[config.mk]
export PLATFORM = ihp-sg13g2
export DESIGN_NAME = alu_scan_display_flat
export DESIGN_NICKNAME = d
export VERILOG_FILES = /design/src/rtl/alu_scan_display_if.sv /design/src/rtl/alu_scan_display.sv /design/src/flat_wrapper.sv
export SDC_FILE = /design/constraint.sdc
export NUM_CORES = 1
export LEC_CHECK = 0
export BUFFER_PORTS_ARGS = -buffer_cell sg13g2_buf_2
export CORE_ASPECT_RATIO = 0.7
export CORE_UTILIZATION = 63
export DETAILED_ROUTE_END_ITERATION = 7
export GPL_ROUTABILITY_DRIVEN = 0
export HOLD_SLACK_MARGIN = 0.1
export PLACE_DENSITY = 0.92
export SLEW_MARGIN = 25
export SYNTH_ARGS = -nofsm -noshare
export SYNTH_HDL_FRONTEND = slang
export SYNTH_SLANG_ARGS = --single-unit
[constraint.sdc]
create_clock -name clk -period 2.23 [get_ports clk]
set_input_delay 0.446 -clock clk [delete_from_list [all_inputs] [get_ports clk]]
set_output_delay 0.446 -clock clk [all_outputs]
set_load 0.005 [all_outputs]
[src/rtl/alu_scan_display_if.sv]
`default_nettype none
// +----------------------------------------------------------------------+
// | alu_scan_display_if : operand/result bus and 7-segment display pins  |
// | Revision: 1.0                                                        |
// +----------------------------------------------------------------------+
interface alu_scan_display_if #(
  parameter int WIDTH  = 4,
  parameter int DIGITS = 4
);
  logic [WIDTH-1:0]  a;
  logic [WIDTH-1:0]  b;
  logic [2:0]        sel;
  logic              start;
  logic [WIDTH-1:0]  result;
  logic [3:0]        flags;
  logic              done;
  logic [DIGITS-1:0] an;
  logic [6:0]        seg;

  modport master (
    output a, b, sel, start,
    input  result, flags, done, an, seg
  );

  modport slave (
    input  a, b, sel, start,
    output result, flags, done, an, seg
  );
endinterface
`default_nettype wire

[src/rtl/alu_scan_display.sv]
`default_nettype none
// +----------------------------------------------------------------------+
// | alu_scan_display : registered ALU with multiplexed hex 7-seg output  |
// | Revision: 1.0                                                        |
// +----------------------------------------------------------------------+
module alu_scan_display #(
  parameter int WIDTH    = 4,
  parameter int DIGITS   = 4,
  parameter int SCAN_DIV = 100000
) (
  input  logic                 clk,
  input  logic                 rst_n,
  alu_scan_display_if.slave    bus
);

  localparam int CNT_W = $clog2(SCAN_DIV);
  localparam int IDX_W = (DIGITS > 1) ? $clog2(DIGITS) : 1;
  localparam logic [CNT_W-1:0] CNT_MAX = CNT_W'(SCAN_DIV - 1);
  localparam logic [IDX_W-1:0] IDX_MAX = IDX_W'(DIGITS - 1);

  logic [WIDTH-1:0]    result_q, result_d;
  logic [3:0]          flags_q, flags_d;
  logic                done_q, done_d;
  logic [CNT_W-1:0]    cnt_q, cnt_d;
  logic [IDX_W-1:0]    idx_q, idx_d;
  logic [DIGITS-1:0]   an_q, an_d;
  logic [6:0]          seg_q, seg_d;

  logic [WIDTH:0]      sum;
  logic [WIDTH-1:0]    diff;
  logic [WIDTH-1:0]    alu_res;
  logic                alu_c, alu_v;
  logic                wrap;
  logic [4*DIGITS-1:0] disp;
  logic [3:0]          nibble;

  function automatic logic [6:0] hex7(input logic [3:0] n);
    case (n)
      4'h0: hex7 = 7'b1000000;
      4'h1: hex7 = 7'b1111001;
      4'h2: hex7 = 7'b0100100;
      4'h3: hex7 = 7'b0110000;
      4'h4: hex7 = 7'b0011001;
      4'h5: hex7 = 7'b0010010;
      4'h6: hex7 = 7'b0000010;
      4'h7: hex7 = 7'b1111000;
      4'h8: hex7 = 7'b0000000;
      4'h9: hex7 = 7'b0010000;
      4'hA: hex7 = 7'b0001000;
      4'hB: hex7 = 7'b0000011;
      4'hC: hex7 = 7'b1000110;
      4'hD: hex7 = 7'b0100001;
      4'hE: hex7 = 7'b0000110;
      default: hex7 = 7'b0001110;
    endcase
  endfunction

  always_comb begin
    sum     = {1'b0, bus.a} + {1'b0, bus.b};
    diff    = bus.a - bus.b;
    alu_res = '0;
    alu_c   = 1'b0;
    alu_v   = 1'b0;
    case (bus.sel)
      3'b000: begin
        alu_res = sum[WIDTH-1:0];
        alu_c   = sum[WIDTH];
        alu_v   = (bus.a[WIDTH-1] == bus.b[WIDTH-1]) && (sum[WIDTH-1] != bus.a[WIDTH-1]);
      end
      3'b001: begin
        alu_res = diff;
        alu_c   = (bus.a >= bus.b);
        alu_v   = (bus.a[WIDTH-1] != bus.b[WIDTH-1]) && (diff[WIDTH-1] != bus.a[WIDTH-1]);
      end
      3'b010: alu_res = bus.a & bus.b;
      3'b011: alu_res = bus.a | bus.b;
      3'b100: alu_res = bus.a ^ bus.b;
      3'b101: alu_res = ~bus.a;
      3'b110: begin
        alu_res = {bus.a[WIDTH-2:0], 1'b0};
        alu_c   = bus.a[WIDTH-1];
      end
      default: begin
        alu_res = {1'b0, bus.a[WIDTH-1:1]};
        alu_c   = bus.a[0];
      end
    endcase
  end

  generate
    if (WIDTH >= 4*DIGITS) begin : g_trunc
      assign disp = result_d[4*DIGITS-1:0];
    end else begin : g_zext
      assign disp = {{(4*DIGITS-WIDTH){1'b0}}, result_d};
    end
  endgenerate

  // seg/an are decoded from next-state values so a new result and a new
  // digit index both show up on the very edge that produces them.
  always_comb begin
    result_d = result_q;
    flags_d  = flags_q;
    done_d   = bus.start;
    if (bus.start) begin
      result_d = alu_res;
      flags_d  = {alu_v, alu_res[WIDTH-1], (alu_res == '0), alu_c};
    end
    wrap  = (cnt_q == CNT_MAX);
    cnt_d = wrap ? '0 : cnt_q + CNT_W'(1);
    idx_d = idx_q;
    if (wrap) begin
      idx_d = (idx_q == IDX_MAX) ? '0 : idx_q + IDX_W'(1);
    end
    an_d   = ~(DIGITS'(1) << idx_d);
    nibble = disp[{idx_d, 2'b00} +: 4];
    seg_d  = hex7(nibble);
  end

  always_ff @(posedge clk or negedge rst_n) begin
    if (!rst_n) begin
      result_q <= '0;
      flags_q  <= '0;
      done_q   <= 1'b0;
      cnt_q    <= '0;
      idx_q    <= '0;
      an_q     <= ~DIGITS'(1);
      seg_q    <= 7'b1000000;
    end else begin
      result_q <= result_d;
      flags_q  <= flags_d;
      done_q   <= done_d;
      cnt_q    <= cnt_d;
      idx_q    <= idx_d;
      an_q     <= an_d;
      seg_q    <= seg_d;
    end
  end

  assign bus.result = result_q;
  assign bus.flags  = flags_q;
  assign bus.done   = done_q;
  assign bus.an     = an_q;
  assign bus.seg    = seg_q;

endmodule
`default_nettype wire

[src/flat_wrapper.sv]
// flat-port wrapper written by rule: the top's interface ports become plain ports
module alu_scan_display_flat 
#(
  parameter int WIDTH    = 4,
  parameter int DIGITS   = 4,
  parameter int SCAN_DIV = 100000
)
  (clk, rst_n, bus_a, bus_b, bus_sel, bus_start, bus_result, bus_flags, bus_done, bus_an, bus_seg);
  alu_scan_display_if #(.WIDTH(WIDTH), .DIGITS(DIGITS)) bus_i ();
  input  logic clk;
  input  logic rst_n;
  input wire logic [$bits(bus_i.a)-1:0] bus_a;
  input wire logic [$bits(bus_i.b)-1:0] bus_b;
  input wire logic [$bits(bus_i.sel)-1:0] bus_sel;
  input wire logic [$bits(bus_i.start)-1:0] bus_start;
  output wire logic [$bits(bus_i.result)-1:0] bus_result;
  output wire logic [$bits(bus_i.flags)-1:0] bus_flags;
  output wire logic [$bits(bus_i.done)-1:0] bus_done;
  output wire logic [$bits(bus_i.an)-1:0] bus_an;
  output wire logic [$bits(bus_i.seg)-1:0] bus_seg;
  assign bus_i.a = bus_a;
  assign bus_i.b = bus_b;
  assign bus_i.sel = bus_sel;
  assign bus_i.start = bus_start;
  assign bus_result = bus_i.result;
  assign bus_flags = bus_i.flags;
  assign bus_done = bus_i.done;
  assign bus_an = bus_i.an;
  assign bus_seg = bus_i.seg;
  alu_scan_display #(.WIDTH(WIDTH), .DIGITS(DIGITS), .SCAN_DIV(SCAN_DIV)) u_core (.clk(clk), .rst_n(rst_n), .bus(bus_i));
endmodule
==> impl_metrics.ini, run 1 <==
[floorplanning]
rows = 18
n_tap_cell = 0
floorplan.io_pins = 34
die_area_sq_mm = 0.0141
die_w_um = 134
initial_core_util = 0.649
die_height_um = 105
core_sq_mm = 0.00673

[detailed_routing]
vias = 2121
via_per_inst = 6.33
detail_route.first_pass.iterations = 4
drt-initial-drc-count = 149
post_drt_wl_per_cell_um = 23.2
detail-route-antenna-nets = 0
route.final.wire_length_um = 7780
drc = 0

[worst_setup_path]
timing.critical_path.to_type = flop
timing.critical_path.slowest_cell_delay_ns = 0.22
worstSetupStartpoint = bus_a[3]
critPathKind = input pin to flop
crit_path_cell_trace = buf_2 > buf_1 > xnor2_1 > nand3_1 > nor4_1 > or4_1 > a21oi_2 > buf_1 > nor4_1 > nor2b_1 > a21oi_1
element_type_at_the_critical_path_start = input pin
slowest_stage = nor4_1
cp_max_fo = 8
arrival_ns = 1.95
critPathRequiredTime_ns = 2.32
timing.rr.start = u_core.cnt_q[0]

[sta]
totalNegativeSetupSlack_ns = 0
max_slew_violation_count = 0
worst_slew_pin_slew_ns = 0.322
fin_worst_skew_ns = 0.00498
max_clock_freq_mhz = 538
period_share = 0.834
setup-violations-final = 0
number_of_max_fanout_violations_in_the_final_report = 0
rel_slew_slack = 0.872
report.final.hold_viol_count = 0
hold_ws_ns = 0.289
rsz0062_at_grt = false
timing.final.ws_setup_ns = 0.370
min_period_ns = 1.86

[cts]
cts_hold_buf = 0
ctsHtreeMaxLevel = 3
post_cts.repair.setup_buffers = 0
clock_path_buffers = 2
clk-insertion-delay-late_ns = 0.22
cts_repair_resize_count = 0
cts.root.buffer_cell = buf_4
sink_count = 39
clkSlewWorstSetupHoldPaths_ns = 0.04
cts-buffers-inserted = 9
tritoncts = done

[grt]
first_global_vias = 2172
gr-usage-all-layers = 0.0812
grt_max_degree = 9
globalRouteOverflowTotal = 0
antenna_violations_before_repair = 0
grt_first_pass_wirelength_um = 12900

[placement]
dp.cells = 325
dp_worst_setup_slack_ns = 0.212
hpwl_um = 6110
port-buffer-count = 33

[layout]
insertedDiodeCount = 0
final_cell_mix = dfrbpq_1 (39), buf_2 (34), buf_1 (26)
area.sequential_sq_mm = 0.00191
synthToLayoutAreaGrowth_pct = 9.85
final_common_cell = dfrbpq_1
fill_cells = 314
instances_no_fill = 335
number_of_nets_in_the_finished_design = 350
drive_above_1_share = 0.140
multi_input_comb_area_sq_mm = 0.00213

[logic_synthesis]
syn_nets = 296
netlist_instances = 282
part_of_the_yosys_area_used_for_sequential_elements = 0.438
synth_cell_type_count = 34
post_synth_instance_area_sq_mm = 0.00437
synth.ff_latch_count = 39
mean_post_synth_cell_area_sq_um = 15.5
yosys_warnings = 1

[power_and_ir_drop]
ir_drop_mv = 3.17
cellPowerDensity_mw_per_mm2 = 318
total_leakage_power_uw = 0.147

[min_path]
hold_path.startpoint = u_core.cnt_q[8]
min_path_type = flop to flop

[job]
timing.max_cap.violations = 0

[outcome]
status = finished, final reports clean
cell families (layout without fill, tap and decap cells):
group / count (synthesis) / after routing / synth area share
and+or+nand+nor: 118 / 118 / 0.244
AOI/OAI and AO/OA: 56 / 56 / 0.135
DFF: 39 / 39 / 0.438
buffers and inverters: 39 / 92 / 0.0740
xor gates and xnor gates: 24 / 24 / 0.0798
muxes: 6 / 6 / 0.0295
metrics by stage:
step	cell area (sq um)	total power (uW)	utilization
2_1_floorplan	4370	1160	-
3_3_place_gp	4660	1230	0.693
3_5_place_dp	4660	1240	0.693
4_1_cts	4800	1530	0.713
5_1_grt	4800	1590	0.713
6_report	4800	1520	0.713
cells in the mapped netlist:
cell type,count,area share
dfrbpq_1,39,0.44
nand2_1,23,0.038
inv_1,22,0.027
a21oi_1,21,0.044
nand3_1,20,0.042
nor2_1,19,0.032
o21ai_1,16,0.033
nor2b_1,12,0.025
xnor2_1,12,0.040
xor2_1,12,0.040
a221oi_1,9,0.030
nand2b_1,7,0.015
nor3_1,7,0.015
a21o_1,6,0.017
buf_2,6,0.012
and3_1,5,0.015
buf_4,5,0.017
mux2_1,5,0.021
nand4_1,5,0.012
nor4_1,5,0.012
and2_1,4,0.0083
buf_1,4,0.0067
a22oi_1,3,0.0075
or2_1,3,0.0062
and4_1,2,0.0067
buf_8,2,0.011
a21oi_2,1,0.0033
and2_2,1,0.0025
mux4_1,1,0.0087
nand3b_1,1,0.0029
nor2_2,1,0.0025
nor3_2,1,0.0037
or3_1,1,0.0029
or4_1,1,0.0033
worst paths after layout:
path | slack (ns) | to | cells past startpoint
worst max-delay path | 0.37 | u_core.bus.seg[0] | 11
worst min-delay path | 0.29 | u_core.cnt_q[8] | 1
min in group asynchronous | 0.46 | u_core.cnt_q[5] | 1
worst max register to register | 0.61 | u_core.cnt_q[15] | 8
worst min register to register | 0.29 | u_core.cnt_q[8] | 1
max in group asynchronous | 1.27 | u_core.cnt_q[16] | 3
power by group:
group | switching (uW) | internal (uW) | total [uW]
sequential | 11.3 | 992 | 1000
combinational | 129 | 98.8 | 228
clock | 143 | 149 | 292
area by class of cell:
| type | count | area share |
|---|---|---|
| Timing Repair Buffer | 60 | 0.104 |
| Clock inverter | 1 | 0.00114 |
| Inverter | 22 | 0.0250 |
| Sequential cell | 39 | 0.398 |
| Multi-Input combinational cell | 204 | 0.445 |
| Clock buffer | 9 | 0.0272 |
metal layers:
layer	wire, um	global-route usage	vias to the layer above
Metal1	-	-	1106
Metal2	3870	0.199	954
Metal3	3620	0.133	59
Metal4	287	0.000339	2
Metal5	5	0	-
flip-flops by register name, summed over array words and instances (netlist names):
| register | cells |
|---|---|
| u_core.bus.an | 4 |
| u_core.cnt_q | 17 |
| u_core.bus.flags | 4 |
| u_core.bus.seg | 7 |
| u_core.idx_q | 2 |
| u_core.bus.result | 4 |
| u_core.bus.done | 1 |
worst max-delay path, delay by kind of cell:
kind	cells	cell delay (ns)
xor+xnor	1	0.17
simple gates	5	0.72
buf+inv	3	0.42
compound gates	2	0.20
Note: power is estimated with default switching activity, not from simulation.
==> inputs of run 2 (changes only) <==
--- a/config.mk
+++ b/config.mk
@@ -5,13 +5,14 @@
 export SDC_FILE = /design/constraint.sdc
 export NUM_CORES = 1
 export LEC_CHECK = 0
+export ABC_AREA = 1
 export BUFFER_PORTS_ARGS = -buffer_cell sg13g2_buf_2
 export CORE_ASPECT_RATIO = 0.7
-export CORE_UTILIZATION = 63
+export CORE_UTILIZATION = 52
 export DETAILED_ROUTE_END_ITERATION = 7
 export GPL_ROUTABILITY_DRIVEN = 0
 export HOLD_SLACK_MARGIN = 0.1
-export PLACE_DENSITY = 0.92
+export PLACE_DENSITY = 0.81
 export SLEW_MARGIN = 25
 export SYNTH_ARGS = -nofsm -noshare
 export SYNTH_HDL_FRONTEND = slang
==> constraint.sdc (replaced) <==
create_clock -name clk -period 1.7 [get_ports clk]
set_input_delay 0.34 -clock clk [delete_from_list [all_inputs] [get_ports clk]]
set_output_delay 0.34 -clock clk [all_outputs]
set_load 0.005 [all_outputs]
==> impl_metrics.ini, run 2 <==
[sta]
report.final.hold_viol_count = 0
max_slew_violation_count = 0
period_share = 0.929
rel_slew_slack = 0.896
totalNegativeSetupSlack_ns = 0
min_period_ns = 1.58
fin_worst_skew_ns = 0.00571
number_of_max_fanout_violations_in_the_final_report = 0
max_clock_freq_mhz = 633
worst_slew_pin_slew_ns = 0.260
setup-violations-final = 0

[layout]
largest-register = u_core.cnt_q
finish.utilization = 0.650
final_cell_mix = nand2_1 (61), inv_1 (50), nor2_1 (43)
instances_no_fill = 403
final_common_cell = nand2_1
largest_register_ffs = 17
drive_above_1_share = 0.176
synthToLayoutAreaGrowth_pct = 19.3
insertedDiodeCount = 0
number_of_nets_in_the_finished_design = 418

[grt]
grt_first_pass_wirelength_um = 12900
antenna_violations_before_repair = 0
grt_max_degree = 9
gr-usage-all-layers = 0.0724
first_global_vias = 2260
globalRouteOverflowTotal = 0

[logic_synthesis]
synth.most_common_cell = nand2_1
post_synth_instance_area_sq_mm = 0.00419
area_share_of_the_leading_cell_type_in_the_synthesized_netlist = 0.456
part_of_the_yosys_area_used_for_sequential_elements = 0.456
mean_post_synth_cell_area_sq_um = 13.1
yosys.area.top_type = dfrbpq_1
yosys_warnings = 1
yosys-top-cells-area = dfrbpq_1 (46%), nand2_1 (11%), nor2_1 (8.1%)
syn_nets = 333
synth_cell_type_count = 23
netlist_instances = 319
synthFlopType = dfrbpq_1
synth.ff_latch_count = 39
synth.cells.most_frequent = nand2_1 (66), inv_1 (51), nor2_1 (47)

[worst_setup_path]
timing.critical_path.to_type = flop
arrival_ns = 1.67
element_type_at_the_critical_path_start = flop
critPathRequiredTime_ns = 1.79
critPathKind = flop to flop
cp_max_fo = 4

[outcome]
status = finished, final reports clean

[cts]
clock_path_buffers = 2
cts_hold_buf = 0
ctsHtreeMaxLevel = 3
clkSlewWorstSetupHoldPaths_ns = 0.04
cts-buffers-inserted = 9
sink_count = 39
clk-insertion-delay-late_ns = 0.22
cts.root.buffer_cell = buf_4
tritoncts = done

[power_and_ir_drop]
report.power.total_uw = 2000
cellPowerDensity_mw_per_mm2 = 401
ir_drop_mv = 3.82
total_leakage_power_uw = 0.191

[detailed_routing]
route.final.wire_length_um = 8230
wl_metal4_um = 297
vias = 2290
metal3_routed_wl_um = 3620
via_per_inst = 5.68
metal2Wirelength_um = 4320
post_drt_wl_per_cell_um = 20.4
drc = 0
drt-initial-drc-count = 96
detail-route-antenna-nets = 0
detail_route.first_pass.iterations = 4

[floorplanning]
die_area_sq_mm = 0.0157
n_tap_cell = 0
rows = 19
die_height_um = 110
floorplan.io_pins = 34
initial_core_util = 0.545
die_w_um = 142
core_sq_mm = 0.00769

[placement]
hpwl_um = 6470
port-buffer-count = 33
dp.cells = 379

[min_path]
min_path_type = input pin to flop

[job]
timing.max_cap.violations = 0
## run 2: changes by cell type in the layout (fill, tap and decap cells not counted), sizes merged, moves of 9 or more
cell    change
nand2      +44
inv        +29
nor2       +27
buf        +16
a21oi      -13
a221oi      -9
## run 2: kinds of logic (layout without fill, tap and decap cells)
group	count (synthesis)	count (layout)	share of synthesized area
flip-flops	39	39	0.456
AO/OA/AOI/OAI	26	26	0.0584
XOR/XNOR	11	11	0.0381
AND/OR/NAND/NOR	190	190	0.378
buffers and inverters	53	137	0.0697
## run 2: worst max-delay path, cell delays in order, from the launching register on
cell      delay (ns)
dfrbpq_2        0.20
inv_2           0.06
nand2_1         0.08
nor2_1          0.07
nand2_1         0.06
nor2b_2         0.07
buf_1           0.10
nand4_1         0.09
buf_2           0.11
nand2_2         0.06
nand3_1         0.08
buf_4           0.10
buf_1           0.08
nor2_2          0.05
inv_1           0.05
nor2_1          0.07
nand2_2         0.07
o21ai_1         0.05
## run 2: metal layers
layer	global-route usage	share of wire	vias to the layer above
Metal1	-	-	1206
Metal2	0.171	0.52	998
Metal5	0	0	-
Metal3	0.123	0.44	86
Metal4	0	0.036	0
## run 2: through the flow
stage / hold WS [ns] / cell area [sq um] / setup WS, ns
3_5_place_dp: 0.272 / 4690 / -0.175
4_1_cts: 0.244 / 4840 / 0.00404
3_3_place_gp: 0.270 / 4690 / -0.0473
6_report: 0.253 / 5000 / 0.120
5_1_grt: 0.234 / 5000 / -0.0582
2_1_floorplan: 0.246 / 4190 / 0.208
## run 2: timing repair
action | 4_1_cts | 5_1_grt
endpoints found under the setup margin | 3 | 10
setup buffers | 1 | 13
gates resized for setup | 0 | 17
pin swaps | 1 | 8
hold endpoints to repair | 0 | 0
## run 2: worst paths after layout
| check | startpoint | to | slack, ns | cells past startpoint |
|---|---|---|---|---|
| worst max register to register | u_core.cnt_q[6] | u_core.bus.seg[5] | 0.12 | 17 |
| worst min register to register | u_core.idx_q[1] | u_core.bus.an[1] | 0.28 | 1 |
| worst max-delay path | u_core.cnt_q[6] | u_core.bus.seg[5] | 0.12 | 17 |
| max in group asynchronous | rst_n | u_core.bus.an[0] | 0.92 | 3 |
| worst min-delay path | bus_start | u_core.bus.done | 0.25 | 1 |
| min in group asynchronous | rst_n | u_core.cnt_q[10] | 0.37 | 1 |
## run 2: layout make-up
class                           instances  area [sq um]
Clock buffer                            9           131
Clock inverter                          1          5.44
Fill cell                             403          2690
Inverter                               51           281
Multi-Input combinational cell        227          2040
Sequential cell                        39          1920
Timing Repair Buffer                   76           630
## run 2: where the power goes
group	switching [uW]	internal (uW)
logic	167	120
registers	14.9	1310
clock network	197	195
total	378	1620
==> inputs of run 3 (changes only) <==
--- a/config.mk
+++ b/config.mk
@@ -7,12 +7,13 @@
 export LEC_CHECK = 0
 export ABC_AREA = 1
 export BUFFER_PORTS_ARGS = -buffer_cell sg13g2_buf_2
-export CORE_ASPECT_RATIO = 0.7
-export CORE_UTILIZATION = 52
+export CELL_PAD_IN_SITES_DETAIL_PLACEMENT = 1
+export CELL_PAD_IN_SITES_GLOBAL_PLACEMENT = 1
+export CORE_UTILIZATION = 40
 export DETAILED_ROUTE_END_ITERATION = 7
 export GPL_ROUTABILITY_DRIVEN = 0
 export HOLD_SLACK_MARGIN = 0.1
-export PLACE_DENSITY = 0.81
+export PLACE_DENSITY = 0.82
 export SLEW_MARGIN = 25
 export SYNTH_ARGS = -nofsm -noshare
 export SYNTH_HDL_FRONTEND = slang
==> impl_metrics.ini, run 3 (synthesized netlist as in run 2, its figures left out) <==
[layout]
synthToLayoutAreaGrowth_pct = 22.7
final_cell_mix = nand2_1 (59), buf_1 (54), inv_1 (50)
insertedDiodeCount = 0
final_design_area_no_fill_sq_mm = 0.00514
largest_register_ffs = 17
number_of_nets_in_the_finished_design = 437
area.sequential_sq_mm = 0.00191
fill_cells = 758
largest-register = u_core.cnt_q
final_common_cell = nand2_1
multi_input_comb_area_sq_mm = 0.00204
drive_above_1_share = 0.168

[power_and_ir_drop]
cellPowerDensity_mw_per_mm2 = 390
total_leakage_power_uw = 0.279
ir_drop_mv = 2.11
report.power.total_uw = 2010

[sta]
min_period_ns = 1.64
report.final.hold_viol_count = 0
rel_slew_slack = 0.907
max_slew_violation_count = 0
fin_worst_skew_ns = 0.00704
timing.final.ws_setup_ns = 0.0599
setup-violations-final = 0
worst_slew_pin_slew_ns = 0.232
max_clock_freq_mhz = 610
number_of_max_fanout_violations_in_the_final_report = 0
period_share = 0.965

[floorplanning]
floorplan.io_pins = 34
die_area_sq_mm = 0.0189
die_height_um = 137
core_sq_mm = 0.0100
die_w_um = 137
n_tap_cell = 0
initial_core_util = 0.419
rows = 26

[cts]
cts.root.buffer_cell = buf_4
sink_count = 39
cts-buffers-inserted = 9
clock_path_buffers = 2
clkSlewWorstSetupHoldPaths_ns = 0.04
cts_hold_buf = 0
tritoncts = done
ctsHtreeMaxLevel = 3
clk-insertion-delay-late_ns = 0.22

[min_path]
min_path_type = input pin to flop

[worst_setup_path]
critical_path_buf_inv_count = 4
critPathRequiredTime_ns = 1.80
slowest_stage = dfrbpq_1
critPathKind = flop to flop
cp_max_fo = 3
arrival_ns = 1.74
worst_path_dominant_cell_family = simple AND/OR/NAND/NOR gates
crit_path_cell_trace = inv_2 > nand2_2 > nor2_1 > nand2_1 > nor2b_2 > buf_1 > nand4_1 > nand2_2 > nand3_1 > buf_4 > buf_1 > nor2_1 > nand2_1 > nor2_1 > nor2_1 > nand3_1
worst_path_most_repeated_cell = nor2_1
timing.critical_path.slowest_cell_delay_ns = 0.21
timing.critical_path.to_type = flop
element_type_at_the_critical_path_start = flop

[placement]
dp_worst_setup_slack_ns = -0.0689
port-buffer-count = 33
hpwl_um = 7300
postPlaceCellArea_sq_mm = 0.00479

[grt]
antenna_violations_before_repair = 0
metal3_usage = 0.0924
grt_first_pass_wirelength_um = 14700
global_route.usage.metal4 = 0.000245
top_usage_layer = Metal2
globalRouteOverflowTotal = 0
first_global_vias = 2409
grt_max_degree = 9
gr-usage-all-layers = 0.0671
grt_util_metal2 = 0.188

[detailed_routing]
vias = 2303
route.final.wire_length_um = 9320
drc = 0
via_per_inst = 5.46
detail-route-antenna-nets = 0
drt-initial-drc-count = 123
detail_route.first_pass.iterations = 4
post_drt_wl_per_cell_um = 22.1

[outcome]
status = finished, final reports clean

[job]
timing.max_cap.violations = 0
[run 3: changes by cell type in the layout (fill, tap and decap cells not counted), moves of 2 or more]
cell / change
buf_1: +18
dfrbpq_1: +2
dfrbpq_2: -2
nand2_2: +2
nand2_1: -2
[run 3: layer usage]
layer,vias to the layer above,wire length [um]
Metal1,1251,-
Metal2,1026,5660
Metal3,26,3490
Metal4,0,172
Metal5,-,0
[run 3: what timing repair did]
action | in CTS | in global routing
resized for setup | 0 | 17
endpoints found under the setup margin | 3 | 10
gates cloned | 0 | 0
setup buffers | 1 | 19
pin swaps | 1 | 5
[run 3: area by class of cell]
type                       instances  share of cell area
sequential                        39               0.372
inverter                          51              0.0547
multi-input combinational        227               0.396
clock inverter                     1             0.00106
timing repair buffer              95               0.151
clock buffer                       9              0.0254
[run 3: worst register-to-register path: cells and delay by family, from the launching register on]
kind	cells	stage delay, ns
and+or+nand+nor	12	0.98
buffers and inverters	4	0.34
DFF	1	0.21
[run 3: metrics by stage]
step	setup TNS, ns	utilization	std cells	hold slack, ns
after CTS	0	0.494	403	0.249
final	0	0.514	422	0.252
after detailed placement	-0.348	0.479	392	0.269
after floorplan	0	-	319	0.246
after global routing	-0.425	0.514	422	0.238
after global placement	-0.0812	0.479	392	0.264
[run 3: path summary, 6_finish.rpt]
kind / start / end / slack [ns] / cells after the start
max: u_core.cnt_q[6] / u_core.bus.seg[0] / 0.06 / 16
min: bus_start / u_core.bus.done / 0.25 / 1
max reg2reg: u_core.cnt_q[6] / u_core.bus.seg[0] / 0.06 / 16
min reg2reg: u_core.idx_q[1] / u_core.bus.an[1] / 0.28 / 1
max in group asynchronous: rst_n / u_core.bus.seg[1] / 0.86 / 3
min in group asynchronous: rst_n / u_core.bus.seg[6] / 0.36 / 1
[run 3: power breakdown]
| group | switching (uW) | internal (uW) |
|---|---|---|
| clock network | 196 | 195 |
| registers | 15.6 | 1310 |
| logic | 169 | 122 |
